$ cat src/rtl/ula_pkg.sv
// -----------------------------------------------------------------------------
// ula_pkg
// Shared definitions for the ULA arithmetic/logic unit:
//   - default widths for the opcode (ULA_OP_DEF) and data path (BITS_DEF)
//   - opcode constants OP_ADD..OP_SRL (low three opcode bits)
//   - ula_flags_t, the packed {zero, carry, neg} flag word
// Optional feature macro used by the codebase: ULA_SHIFT_EN (enables SLL/SRL).
// -----------------------------------------------------------------------------
package ula_pkg;

  localparam int ULA_OP_DEF = 3;
  localparam int BITS_DEF   = 8;

  localparam logic [2:0] OP_ADD = 3'd0;
  localparam logic [2:0] OP_SUB = 3'd1;
  localparam logic [2:0] OP_OR  = 3'd2;
  localparam logic [2:0] OP_AND = 3'd3;
  localparam logic [2:0] OP_XOR = 3'd4;
  localparam logic [2:0] OP_NOT = 3'd5;
  localparam logic [2:0] OP_SLL = 3'd6;
  localparam logic [2:0] OP_SRL = 3'd7;

  typedef struct packed {
    logic zero;
    logic carry;
    logic neg;
  } ula_flags_t;

endpackage

$ cat src/rtl/ula_flag_reg.sv
// -----------------------------------------------------------------------------
// ula_flag_reg
// Three-bit status flag register for the ULA.
// Ports:
//   clk_in    - clock, rising edge
//   rst_n_in  - synchronous active-low reset, clears all flags, wins over we_in
//   we_in     - load enable; flags hold when low
//   flags_in  - next flag word {zero, carry, neg}
//   flags_out - registered flag word
// Feature macro of the ULA codebase: ULA_SHIFT_EN (not used in this file).
// -----------------------------------------------------------------------------
module ula_flag_reg
  import ula_pkg::*;
(
  input  logic       clk_in,
  input  logic       rst_n_in,
  input  logic       we_in,
  input  ula_flags_t flags_in,
  output ula_flags_t flags_out
);

  ula_flags_t r_flags;

  // Flag storage: synchronous clear, otherwise load on enable, else hold.
  always_ff @(posedge clk_in) begin
    if (!rst_n_in) begin
      r_flags <= 3'b000;
    end else if (we_in) begin
      r_flags <= flags_in;
    end else begin
      r_flags <= r_flags;
    end
  end

  assign flags_out = r_flags;

endmodule

$ cat src/rtl/ula.sv
// -----------------------------------------------------------------------------
// ula
// Combinational arithmetic/logic unit with a registered status flag set.
// Parameters:
//   ULA_OP - opcode width (>= 3); opcodes >= 8 yield result 0, carry 0
//   BITS   - operand/result width (>= 2, power of two)
// Ports:
//   clk_in, rst_n_in  - clock and synchronous active-low reset (flags only)
//   a_in, b_in        - unsigned operands
//   ula_op_in         - operation select
//   flag_we_in        - flag register load enable
//   result_out        - combinational result
//   zero_out, carry_out, neg_out - registered flags
// Macro ULA_SHIFT_EN: when defined, opcodes 6/7 are logical shifts by
// b_in[log2(BITS)-1:0]; when undefined they return 0 and no shifter exists.
// -----------------------------------------------------------------------------
module ula
  import ula_pkg::*;
#(
  parameter int ULA_OP = ULA_OP_DEF,
  parameter int BITS   = BITS_DEF
) (
  input  logic              clk_in,
  input  logic              rst_n_in,
  input  logic [BITS-1:0]   a_in,
  input  logic [BITS-1:0]   b_in,
  input  logic [ULA_OP-1:0] ula_op_in,
  input  logic              flag_we_in,
  output logic [BITS-1:0]   result_out,
  output logic              zero_out,
  output logic              carry_out,
  output logic              neg_out
);

  logic [BITS:0]   w_sum;
  logic [BITS:0]   w_diff;
  logic [2:0]      w_op_lo;
  logic            w_op_bad;
  logic [BITS-1:0] w_result;
  logic            w_carry;
  ula_flags_t      w_flags_next;
  ula_flags_t      w_flags;

`ifdef ULA_SHIFT_EN
  localparam int SHW = $clog2(BITS);
  logic [SHW-1:0] w_shamt;
  assign w_shamt = b_in[SHW-1:0];
`endif

  // One extra bit holds the ADD carry-out / SUB borrow (set when a < b).
  assign w_sum    = {1'b0, a_in} + {1'b0, b_in};
  assign w_diff   = {1'b0, a_in} - {1'b0, b_in};
  assign w_op_lo  = ula_op_in[2:0];
  // Any opcode bit above bit 2 marks an undefined operation.
  assign w_op_bad = ((ula_op_in >> 3'd3) != '0);

  // Result and carry selection by opcode.
  always_comb begin
    w_result = '0;
    w_carry  = 1'b0;
    if (w_op_bad) begin
      w_result = '0;
      w_carry  = 1'b0;
    end else begin
      case (w_op_lo)
        OP_ADD: begin
          w_result = w_sum[BITS-1:0];
          w_carry  = w_sum[BITS];
        end
        OP_SUB: begin
          w_result = w_diff[BITS-1:0];
          w_carry  = w_diff[BITS];
        end
        OP_OR:  w_result = a_in | b_in;
        OP_AND: w_result = a_in & b_in;
        OP_XOR: w_result = a_in ^ b_in;
        OP_NOT: w_result = ~a_in;
`ifdef ULA_SHIFT_EN
        OP_SLL: w_result = a_in << w_shamt;
        OP_SRL: w_result = a_in >> w_shamt;
`else
        OP_SLL: w_result = '0;
        OP_SRL: w_result = '0;
`endif
        default: begin
          w_result = '0;
          w_carry  = 1'b0;
        end
      endcase
    end
  end

  assign w_flags_next.zero  = (w_result == '0);
  assign w_flags_next.carry = w_carry;
  assign w_flags_next.neg   = w_result[BITS-1];

  ula_flag_reg u_flag_reg (
    .clk_in    (clk_in),
    .rst_n_in  (rst_n_in),
    .we_in     (flag_we_in),
    .flags_in  (w_flags_next),
    .flags_out (w_flags)
  );

  assign result_out = w_result;
  assign zero_out   = w_flags.zero;
  assign carry_out  = w_flags.carry;
  assign neg_out    = w_flags.neg;

endmodule

$ cat config.mk
export PLATFORM = ihp-sg13g2
export DESIGN_NAME = ula
export DESIGN_NICKNAME = d
export VERILOG_FILES = /design/src/rtl/ula_pkg.sv /design/src/rtl/ula_flag_reg.sv /design/src/rtl/ula.sv
export SDC_FILE = /design/constraint.sdc
export NUM_CORES = 1
export LEC_CHECK = 0
export ABC_AREA = 1
export BUFFER_PORTS_ARGS = -buffer_cell sg13g2_buf_2
export CORE_AREA = 25 25 88 91
export DETAILED_ROUTE_END_ITERATION = 10
export DIE_AREA = 0 0 113 116
export GPL_TIMING_DRIVEN = 0
export HOLD_SLACK_MARGIN = 0.02
export PLACE_DENSITY = 0.67
export SYNTH_ARGS = -nofsm -noshare
export SYNTH_HDL_FRONTEND = slang
export SYNTH_SLANG_ARGS = --single-unit
$ cat constraint.sdc
create_clock -name clk_in -period 3 [get_ports clk_in]
set_input_delay 0.15 -clock clk_in [delete_from_list [all_inputs] [get_ports clk_in]]
set_output_delay 0.15 -clock clk_in [all_outputs]
set_load 0.005 [all_outputs]
==> results of run 1 <==
-- routing by layer --
layer | vias to the layer above | share of wire | global-route usage
Metal2 | 505 | 0.57 | 0.116
Metal3 | 10 | 0.42 | 0.0708
Metal1 | 668 | - | -
Metal4 | 0 | 0.010 | 0
Metal5 | - | 0 | 0
-- metrics by stage --
stage	area, um^2	power [mW]	hold WS (ns)	worst slack, ns	cells
global placement	1960	0.161	0.301	1.39	212
global route	2000	0.216	0.168	1.16	217
CTS	2000	0.197	0.168	1.36	217
finish	2000	0.195	0.172	1.38	217
detailed placement	1970	0.162	0.302	1.28	213
floorplan	1670	0.123	0.225	1.70	180
-- kinds of logic after synthesis --
logic type                after synthesis  synth area share
buffers and inverters                  30             0.103
and+or+nand+nor                       106             0.565
xor gates and xnor gates                3            0.0263
AOI/OAI and AO/OA                      35             0.213
DFF                                     3            0.0888
other                                   1           0.00439
-- layout make-up --
cell class                      instances  area, um^2  share of cell area
Multi-Input combinational cell        144        1330               0.665
Timing Repair Buffer                   33         298               0.149
Inverter                               28         154              0.0771
Sequential cell                         3         147              0.0735
Clock buffer                            3        27.2              0.0136
Tie cell                                3        21.8              0.0109
Buffer                                  2        16.3             0.00817
Clock inverter                          1        5.44             0.00272
-- power by group --
| part | internal (mW) | switching (mW) | total, mW |
|---|---|---|---|
| combinational | 0.0425 | 0.0613 | 0.104 |
| sequential | 0.0566 | 0.000602 | 0.0572 |
| clock | 0.0205 | 0.0138 | 0.0345 |
-- cell usage in the layout, fill, tap and decap left out, types with 2 or more instances in the layout --
cell type	Yosys	routed
buf_2	1	36
xnor2_1	3	3
a221oi_1	4	4
tiehi	1	3
nor2_1	16	16
nand2_1	28	28
inv_1	27	28
nand2_2	17	17
buf_1	1	2
nand3_1	27	27
nor2_2	6	6
dfrbpq_1	3	3
o21ai_1	14	14
nand2b_1	6	6
a21oi_1	13	13
a22oi_1	2	2
-- worst max-delay path: cells and delay by family --
family | cells | cell delay (ns)
compound gates | 1 | 0.15
buf+inv | 4 | 0.25
simple gates | 13 | 0.93
-- synthesized netlist by cell type --
| master | number | area share |
|---|---|---|
| inv_2 | 1 | 0.0044 |
| nor4_1 | 1 | 0.0066 |
| nor2_2 | 6 | 0.039 |
| a221oi_1 | 4 | 0.035 |
| nand4_1 | 1 | 0.0066 |
| nand2_2 | 17 | 0.11 |
| a21oi_1 | 13 | 0.071 |
| nand3_1 | 27 | 0.15 |
| nor2b_1 | 1 | 0.0055 |
| buf_2 | 1 | 0.0055 |
| nand2_1 | 28 | 0.12 |
| a22oi_1 | 2 | 0.013 |
| xnor2_1 | 3 | 0.026 |
| and3_1 | 1 | 0.0077 |
| a21oi_2 | 1 | 0.0088 |
| nor3_1 | 1 | 0.0055 |
| inv_1 | 27 | 0.089 |
| nor2_1 | 16 | 0.070 |
| buf_1 | 1 | 0.0044 |
| nand3b_1 | 1 | 0.0077 |
| dfrbpq_1 | 3 | 0.089 |
| o21ai_1 | 14 | 0.077 |
| nand2b_1 | 6 | 0.033 |
| tiehi | 1 | 0.0044 |
| a21o_1 | 1 | 0.0077 |
-- how the worst min path moves through the flow --
stage                                    to  slack [ns]                     from
floorplan           u_flag_reg.flags_out[0]        0.23               flag_we_in
global placement    u_flag_reg.flags_out[2]        0.30  u_flag_reg.flags_out[2]
detailed placement  u_flag_reg.flags_out[2]        0.30  u_flag_reg.flags_out[2]
CTS                 u_flag_reg.flags_out[2]        0.17                 rst_n_in
global route        u_flag_reg.flags_out[2]        0.17                 rst_n_in
finish              u_flag_reg.flags_out[2]        0.17                 rst_n_in
==> metrics.txt, run 1 <==
Metal2 WL approximately 2400 um; register bit total from synthesis 3; fillers 300; Row Count 17; max_cap viols 0; Routed WL per cell between 15 and 20 um; Fin Clk Skew 0 ns; library cells used by synthesis 25; max-fanout violation count 0; core footprint roughly 0.004 mm^2; Cell Area, Synth 0.00165 mm^2; Final Cycle Share 0.540; RSZ-0062 raised after global routing false; Area Overhead vs Synth 20.8%; number of CTS-inserted buffers 3; Synth Instances about 180; CP max-delay cell o21ai_1; grt ovf 0; number of global-route vias before repair 1261; Layout Nets 240; warnings from Yosys 1; final setup violation count 0; Largest register FFs 3; DR vias between 1000 and 1500; RR Endpoint u_flag_reg.flags_out[2]; largest stage delay on the critical path ~0.15 ns; CP max FO 5; Metal3 WL between 1500 and 2000 um; Hold Path Class input port to register; GP Congestion 0.491; CTS tree built; worst reg-to-reg path cell count 2; initial antenna violation count 0; mean post-synth cell area a little over 9 um^2; status finished, final reports clean; Routed Wire Length between 4000 and 5000 um; share of cells above drive strength 1 0.281; critical path startpoint a_in[0]; Seq/Total Area, Yosys 0.0888; Clk Latency, worst-skew pair 0.13 ns; crit path launch type input port; FF-to-FF setup slack 2.56 ns; fin util 0.499; Hold Path Cell Cnt 3; DP HPWL between 3000 and 4000 um; Routed Antenna Nets 0; pin count of the biggest net entering global routing 9; Slew Limit Fails 0; DR pass1 iterations 4; CTS sink count 3; reg2reg start u_flag_reg.flags_out[2]; CP Capture Type output pin; setup_tns 0 ns; die area between 0.01 and 0.015 mm^2; cell area power density between 90 and 100 mW/mm^2; Slew HR 0.875; hold_buf cts 0; Worst-Margin Slew approximately 0.31 ns; wire length of the first global-routing pass 7020 um; Die Wd roughly 110 um; Critical Path Sink result_out[7]; Initial Util 0.413; CP most frequent cell nand2_1; TAP cells 0; CTS resizes 0; Die Y-Extent roughly 120 um; gr usage total 0.0457; Worst VDD drop roughly 0.37 mV; number of diodes 0; CP Cell Sequence buf_2 > nand2_2 > o21ai_1 > nand2_2 > nand2_1 > nand2_2 > nand2_1 > nand2_2 > nand3_1 > nand3_1 > nand2_1 > nand2_1 > nand3_1 > nand2_1 > nor2_2 > inv_1 > buf_1 > buf_2; CTS root buffer buf_2; Setup CP Type input port to output pin; CTS max path bufs 2; Leakage 124 nW; Port-buffer cells 32; clock transition at the registers of the reported paths roughly 0.030 ns; DRC 0; routed length on Metal4 between 40 and 50 um; H-tree lvl count 1; I/O Pins 33; maximum clock frequency about 0.62 GHz; min Tclk post-route about 1.6 ns; WP data required 2.85 ns; drt initial violations slightly below 80; CP arrival 1.47 ns; final hold violation count 0; Post-CTS Setup Bufs 0; DR vias/cell between 5 and 6
No activity file was read; power rests on OpenSTA's default activity.
==> inputs of run 2 (changes only) <==
- PLACE_DENSITY: 0.67 -> 0.69
- clock period: 3 -> 1.4 ns (I/O delays scaled with it)
==> run 2 against run 1 <==
Effect of this change: clock skew did not move; setup slack got worse by 1.3 ns; core utilization rose by 8.0 points; critical path depth fell by 5; critical path type is now input port to register; register-to-register slack got worse by 1.6 ns; largest power group unchanged.
==> metrics.txt, run 2 (synthesis gave the netlist of run 1 again) <==
status finished, final reports clean (unchanged); I/O Pins 33 (unchanged); final hold violation count 0 (unchanged); Critical Path Sink u_flag_reg.flags_out[2] (was result_out[7]); max-fanout violation count 0 (unchanged); grt ovf 0 (unchanged); Clk Latency, worst-skew pair 0.14 ns (was 0.13 ns); Layout Cells excl Fill 243 (was 217); Routed Antenna Nets 0 (unchanged); CTS max path bufs 2 (unchanged); Largest register FFs 3 (unchanged); GP Congestion 0.497 (was 0.491); most frequent cells in the layout buf_2, nand3_1, inv_1 (was buf_2, nand2_1, inv_1); CP Capture Type register (was output pin); Die Y-Extent 116 um (unchanged); DR vias 1322 (was 1183); Layout Nets 266 (was 240); drt initial violations 83 (was 79); Fin Clk Skew 0 ns (unchanged); worst reg-to-reg path cell count 2 (unchanged); initial antenna violation count 0 (unchanged); largest stage delay on the critical path 0.20 ns (was 0.15 ns); Final Cycle Share 0.973; CP max FO 8 (was 5); CTS root buffer buf_2 (unchanged); RR Endpoint u_flag_reg.flags_out[2] (unchanged); Metal2 WL 2570 um (was 2350 um); DP HPWL 3460 um (was 3480 um); CP max-delay cell a221oi_1 (was o21ai_1); CTS sink count 3 (unchanged); core footprint 0.00401 mm^2 (unchanged); Slew Limit Fails 0 (unchanged); Worst-Margin Slew 0.168 ns (was 0.313 ns); reg2reg start u_flag_reg.flags_out[2] (unchanged); routed length on Metal4 127 um (was 41 um); DRC 0 (unchanged); min Tclk post-route roughly 1.4 ns; pre-CTS setup slack -0.232 ns (was 1.28 ns); wire length of the first global-routing pass 6660 um (was 7020 um); fillers 259 (was 300); final setup margin 0.0378 ns (was 1.38 ns); Metal3 WL 1860 um (was 1710 um); Setup CP Type input port to register (was input port to output pin); top sig layer Metal4 (unchanged); CP Cell Sequence buf_2 > buf_2 > buf_8 > nand2_1 > a221oi_1 > nand3_1 > nor4_2 > nand2_1 > nor2_1 > nand3_1 > nor2_2 > nand2_2 > a21oi_2 (was buf_2 > nand2_2 > o21ai_1 > nand2_2 > nand2_1 > nand2_2 > nand2_1 > nand2_2 > nand3_1 > nand3_1 > nand2_1 > nand2_1 > nand3_1 > nand2_1 > nor2_2 > inv_1 > buf_1 > buf_2); FF-to-FF setup slack 0.96 ns (was 2.56 ns); Worst VDD drop 2.49 mV (was 0.365 mV); DR vias/cell 5.44 (was 5.45); die area 0.0131 mm^2 (unchanged); H-tree lvl count 1 (unchanged); WP data required 1.42 ns (was 2.85 ns); Slew HR 0.933 (was 0.875); share of cells above drive strength 1 0.329 (was 0.281); TAP cells 0 (unchanged); register area 147 um^2 (unchanged); number of diodes 0 (unchanged); max_cap viols 0 (unchanged); most common cell after layout, fill and taps aside buf_2 (unchanged); setup_tns 0 ns (unchanged); crit path launch type input port (unchanged); Routed WL per cell 18.7 um (was 18.9 um); cell area power density 201 mW/mm^2 (was 97.8 mW/mm^2); Initial Util 0.413 (unchanged); CP arrival 1.39 ns (was 1.47 ns); number of CTS-inserted buffers 3 (unchanged); number of global-route vias before repair 1220 (was 1261); Die Wd 113 um (unchanged); maximum clock frequency between 0.7 and 0.8 GHz; Port-buffer cells 32 (unchanged); DR pass1 iterations 4 (unchanged); Area Overhead vs Synth 40.2% (was 20.8%); pin count of the biggest net entering global routing 9 (unchanged); critical path startpoint ula_op_in[0] (was a_in[0]); CTS tree built (unchanged); Row Count 17 (unchanged); clock transition at the registers of the reported paths 0.03 ns (about the same); Hold Path Class input port to register (unchanged); WHS 0.0901 ns (was 0.172 ns); Leakage 114 nW (was 124 nW); multi-input logic area 0.00139 mm^2 (was 0.00133 mm^2); dpl cells 213 (unchanged); Routed Wire Length 4550 um (was 4100 um); final setup violation count 0 (unchanged); gr usage total 0.0439 (was 0.0457)
==> run 2: cell types whose count changed in the layout (fill, tap and decap cells not counted), sizes merged <==
cell and change:
buf +26
==> run 2: repair_timing <==
action / 4_1_cts / 5_1_grt
setup buffers: 5 / 23
pin swaps: 4 / 22
hold buffers: 0 / 0
setup endpoints to repair: 2 / 4
resized for setup: 1 / 23
==> run 2: final cells by class <==
type / count / area share
multi-input cells: 144 / 0.599
repair buffers: 60 / 0.242
inverters: 28 / 0.0680
flip-flops and latches: 3 / 0.0633
clock buffers: 3 / 0.0117
tie cells: 3 / 0.00938
plain buffers: 1 / 0.00391
clock inverters: 1 / 0.00235
==> run 2: worst min-delay path by stage <==
stage / from / endpoint / cells after the start
2_1_floorplan: flag_we_in / u_flag_reg.flags_out[0] / 1
3_3_place_gp: rst_n_in / u_flag_reg.flags_out[2] / 3
3_5_place_dp: rst_n_in / u_flag_reg.flags_out[2] / 3
4_1_cts: rst_n_in / u_flag_reg.flags_out[2] / 3
5_1_grt: rst_n_in / u_flag_reg.flags_out[2] / 3
6_report: rst_n_in / u_flag_reg.flags_out[2] / 3
==> run 2: routing by layer <==
metal   track usage  vias up
Metal5            0        -
Metal4            0        0
Metal3       0.0691       32
Metal2        0.110      576
Metal1            -      714
==> run 2: worst max-delay path: cells and delay by family <==
kind	cells	cell delay [ns]
AO/OA/AOI/OAI	2	0.25
buffers and inverters	3	0.24
AND/OR/NAND/NOR	8	0.82
==> run 2: report_power, final <==
| part | switching, mW | internal, mW |
|---|---|---|
| registers | 0.00122 | 0.121 |
| logic | 0.149 | 0.120 |
| clock network | 0.0315 | 0.0440 |
| total | 0.181 | 0.285 |
==> run 2: through the flow <==
step	utilization	total power [mW]	area (um^2)
after floorplan	-	0.264	1670
after global placement	0.489	0.344	1960
after detailed placement	0.490	0.346	1970
after CTS	0.508	0.428	2040
after global routing	0.579	0.508	2320
final	0.579	0.466	2320
==> inputs of run 3 (changes only) <==
- RECOVER_POWER: unset -> 25
==> run 3 against run 2 <==
Effect of this change: design area fell by 0.23%; sequential cell count stayed put; power fell by 0.26%; clock power about the same; non-clock buffer count stayed put; final cell count stayed put; core utilization shrank 0.14 points; highest routed layer unchanged.
==> metrics.txt, run 3 (synthesis gave the netlist of run 1 again) <==
pin count of the biggest net entering global routing 9 (unchanged); cell area power density 201 mW/mm^2 (about the same); CTS max path bufs 2 (unchanged); die area 0.0131 mm^2 (unchanged); final setup margin 0.0378 ns (about the same); Routed Wire Length 4560 um (was 4550 um); DP HPWL 3460 um (unchanged); gr usage total 0.0439 (unchanged); number of global-route vias before repair 1220 (unchanged); I/O Pins 33 (unchanged); Setup CP Type input port to register (unchanged); Clk Latency, worst-skew pair 0.14 ns (about the same); DR vias/cell 5.45 (was 5.44); wire length of the first global-routing pass 6660 um (unchanged); min Tclk post-route 1.36 ns (about the same); core footprint 0.00401 mm^2 (unchanged); number of diodes 0 (unchanged); Slew Limit Fails 0 (unchanged); Hold Path Class input port to register (unchanged); number of CTS-inserted buffers 3 (unchanged); Final Cycle Share 0.973 (about the same); Leakage 114 nW (about the same); DR pass1 iterations 4 (unchanged); Fin Clk Skew 0 ns (unchanged); clock transition at the registers of the reported paths 0.03 ns (about the same); final hold violation count 0 (unchanged); fin util 0.577 (was 0.579); Area Overhead vs Synth 39.9% (was 40.2%); most frequent cells in the layout buf_2, buf_1, nand3_1 (was buf_2, nand3_1, inv_1); DR vias 1325 (was 1322); Worst VDD drop 2.49 mV (about the same); WHS 0.0913 ns (was 0.0901 ns); Largest register FFs 3 (unchanged); Routed WL per cell 18.7 um (about the same); Die Wd 113 um (unchanged); Die Y-Extent 116 um (unchanged); H-tree lvl count 1 (unchanged); initial antenna violation count 0 (unchanged); grt ovf 0 (unchanged); Final Power 0.465 mW (was 0.466 mW); max-fanout violation count 0 (unchanged); fillers 261 (was 259); most common cell after layout, fill and taps aside buf_2 (unchanged); Layout Nets 266 (unchanged); share of cells above drive strength 1 0.317 (was 0.329); GP Congestion 0.497 (unchanged); max_cap viols 0 (unchanged); Slew HR 0.933 (unchanged); Port-buffer cells 32 (unchanged); drt initial violations 84 (was 83); CTS root buffer buf_2 (unchanged); CP Capture Type register (unchanged); Initial Util 0.413 (unchanged); FF-to-FF setup slack 0.96 ns (about the same); CTS sink count 3 (unchanged); DRC 0 (unchanged); Row Count 17 (unchanged); crit path launch type input port (unchanged); Worst-Margin Slew 0.168 ns (unchanged); final setup violation count 0 (unchanged); CP max FO 8 (unchanged); CP arrival 1.39 ns (about the same); maximum clock frequency 0.734 GHz (about the same); TAP cells 0 (unchanged); WP data required 1.42 ns (about the same); Routed Antenna Nets 0 (unchanged); CTS tree built (unchanged); pre-CTS setup slack -0.232 ns (unchanged); status finished, final reports clean (unchanged)
-- run 3: cell count changes in the layout (fill, tap and decap cells not counted) --
cell,delta
buf_1,+3
buf_2,-3
-- run 3: worst paths after layout --
kind                      startpoint                 endpoint  depth (start not counted)
max                     ula_op_in[0]  u_flag_reg.flags_out[2]                         13
max reg2reg  u_flag_reg.flags_out[2]  u_flag_reg.flags_out[2]                          2
min                         rst_n_in  u_flag_reg.flags_out[2]                          3
min reg2reg  u_flag_reg.flags_out[2]  u_flag_reg.flags_out[2]                          2
-- run 3: worst max-delay path, cell delays in order --
cell      delay, ns
buf_2          0.06
buf_2          0.09
buf_8          0.09
nand2_1        0.07
a221oi_1       0.20
nand3_1        0.16
nor4_2         0.19
nand2_1        0.09
nor2_1         0.07
nand3_1        0.10
nor2_2         0.08
nand2_2        0.06
a21oi_2        0.05
-- run 3: report_power, final --
part           total [mW]  internal, mW  switching (mW)
Sequential          0.122         0.121         0.00120
Combinational       0.267         0.119           0.149
Clock              0.0753        0.0440          0.0312
-- run 3: layer usage --
layer | global-route usage | vias up | routed length (um)
Metal1 | - | 714 | -
Metal2 | 0.110 | 581 | 2570
Metal3 | 0.0691 | 30 | 1870
Metal4 | 0 | 0 | 117
Metal5 | 0 | - | 0
-- run 3: metrics by stage --
step | cell area, um^2 | TNS, ns | cells
after floorplan | 1670 | 0 | 180
after global placement | 1960 | -0.140 | 212
after detailed placement | 1970 | -0.302 | 213
after CTS | 2040 | 0 | 222
after global routing | 2320 | -0.102 | 243
final | 2320 | 0 | 243
-- run 3: layout make-up --
class	instances	area (um^2)	area share
clock inverters	1	5.44	0.00235
multi-input cells	144	1390	0.600
repair buffers	60	557	0.241
tie cells	3	21.8	0.00940
clock buffers	3	27.2	0.0118
inverters	28	158	0.0682
flip-flops and latches	3	147	0.0635
plain buffers	1	9.07	0.00392
-- run 3: repair_timing --
action / 4_1_cts / 5_1_grt
gates resized for setup: 1 / 23
setup buffers: 5 / 23
setup endpoints to repair: 2 / 4
pin swaps: 4 / 22
hold buffers: 0 / 0
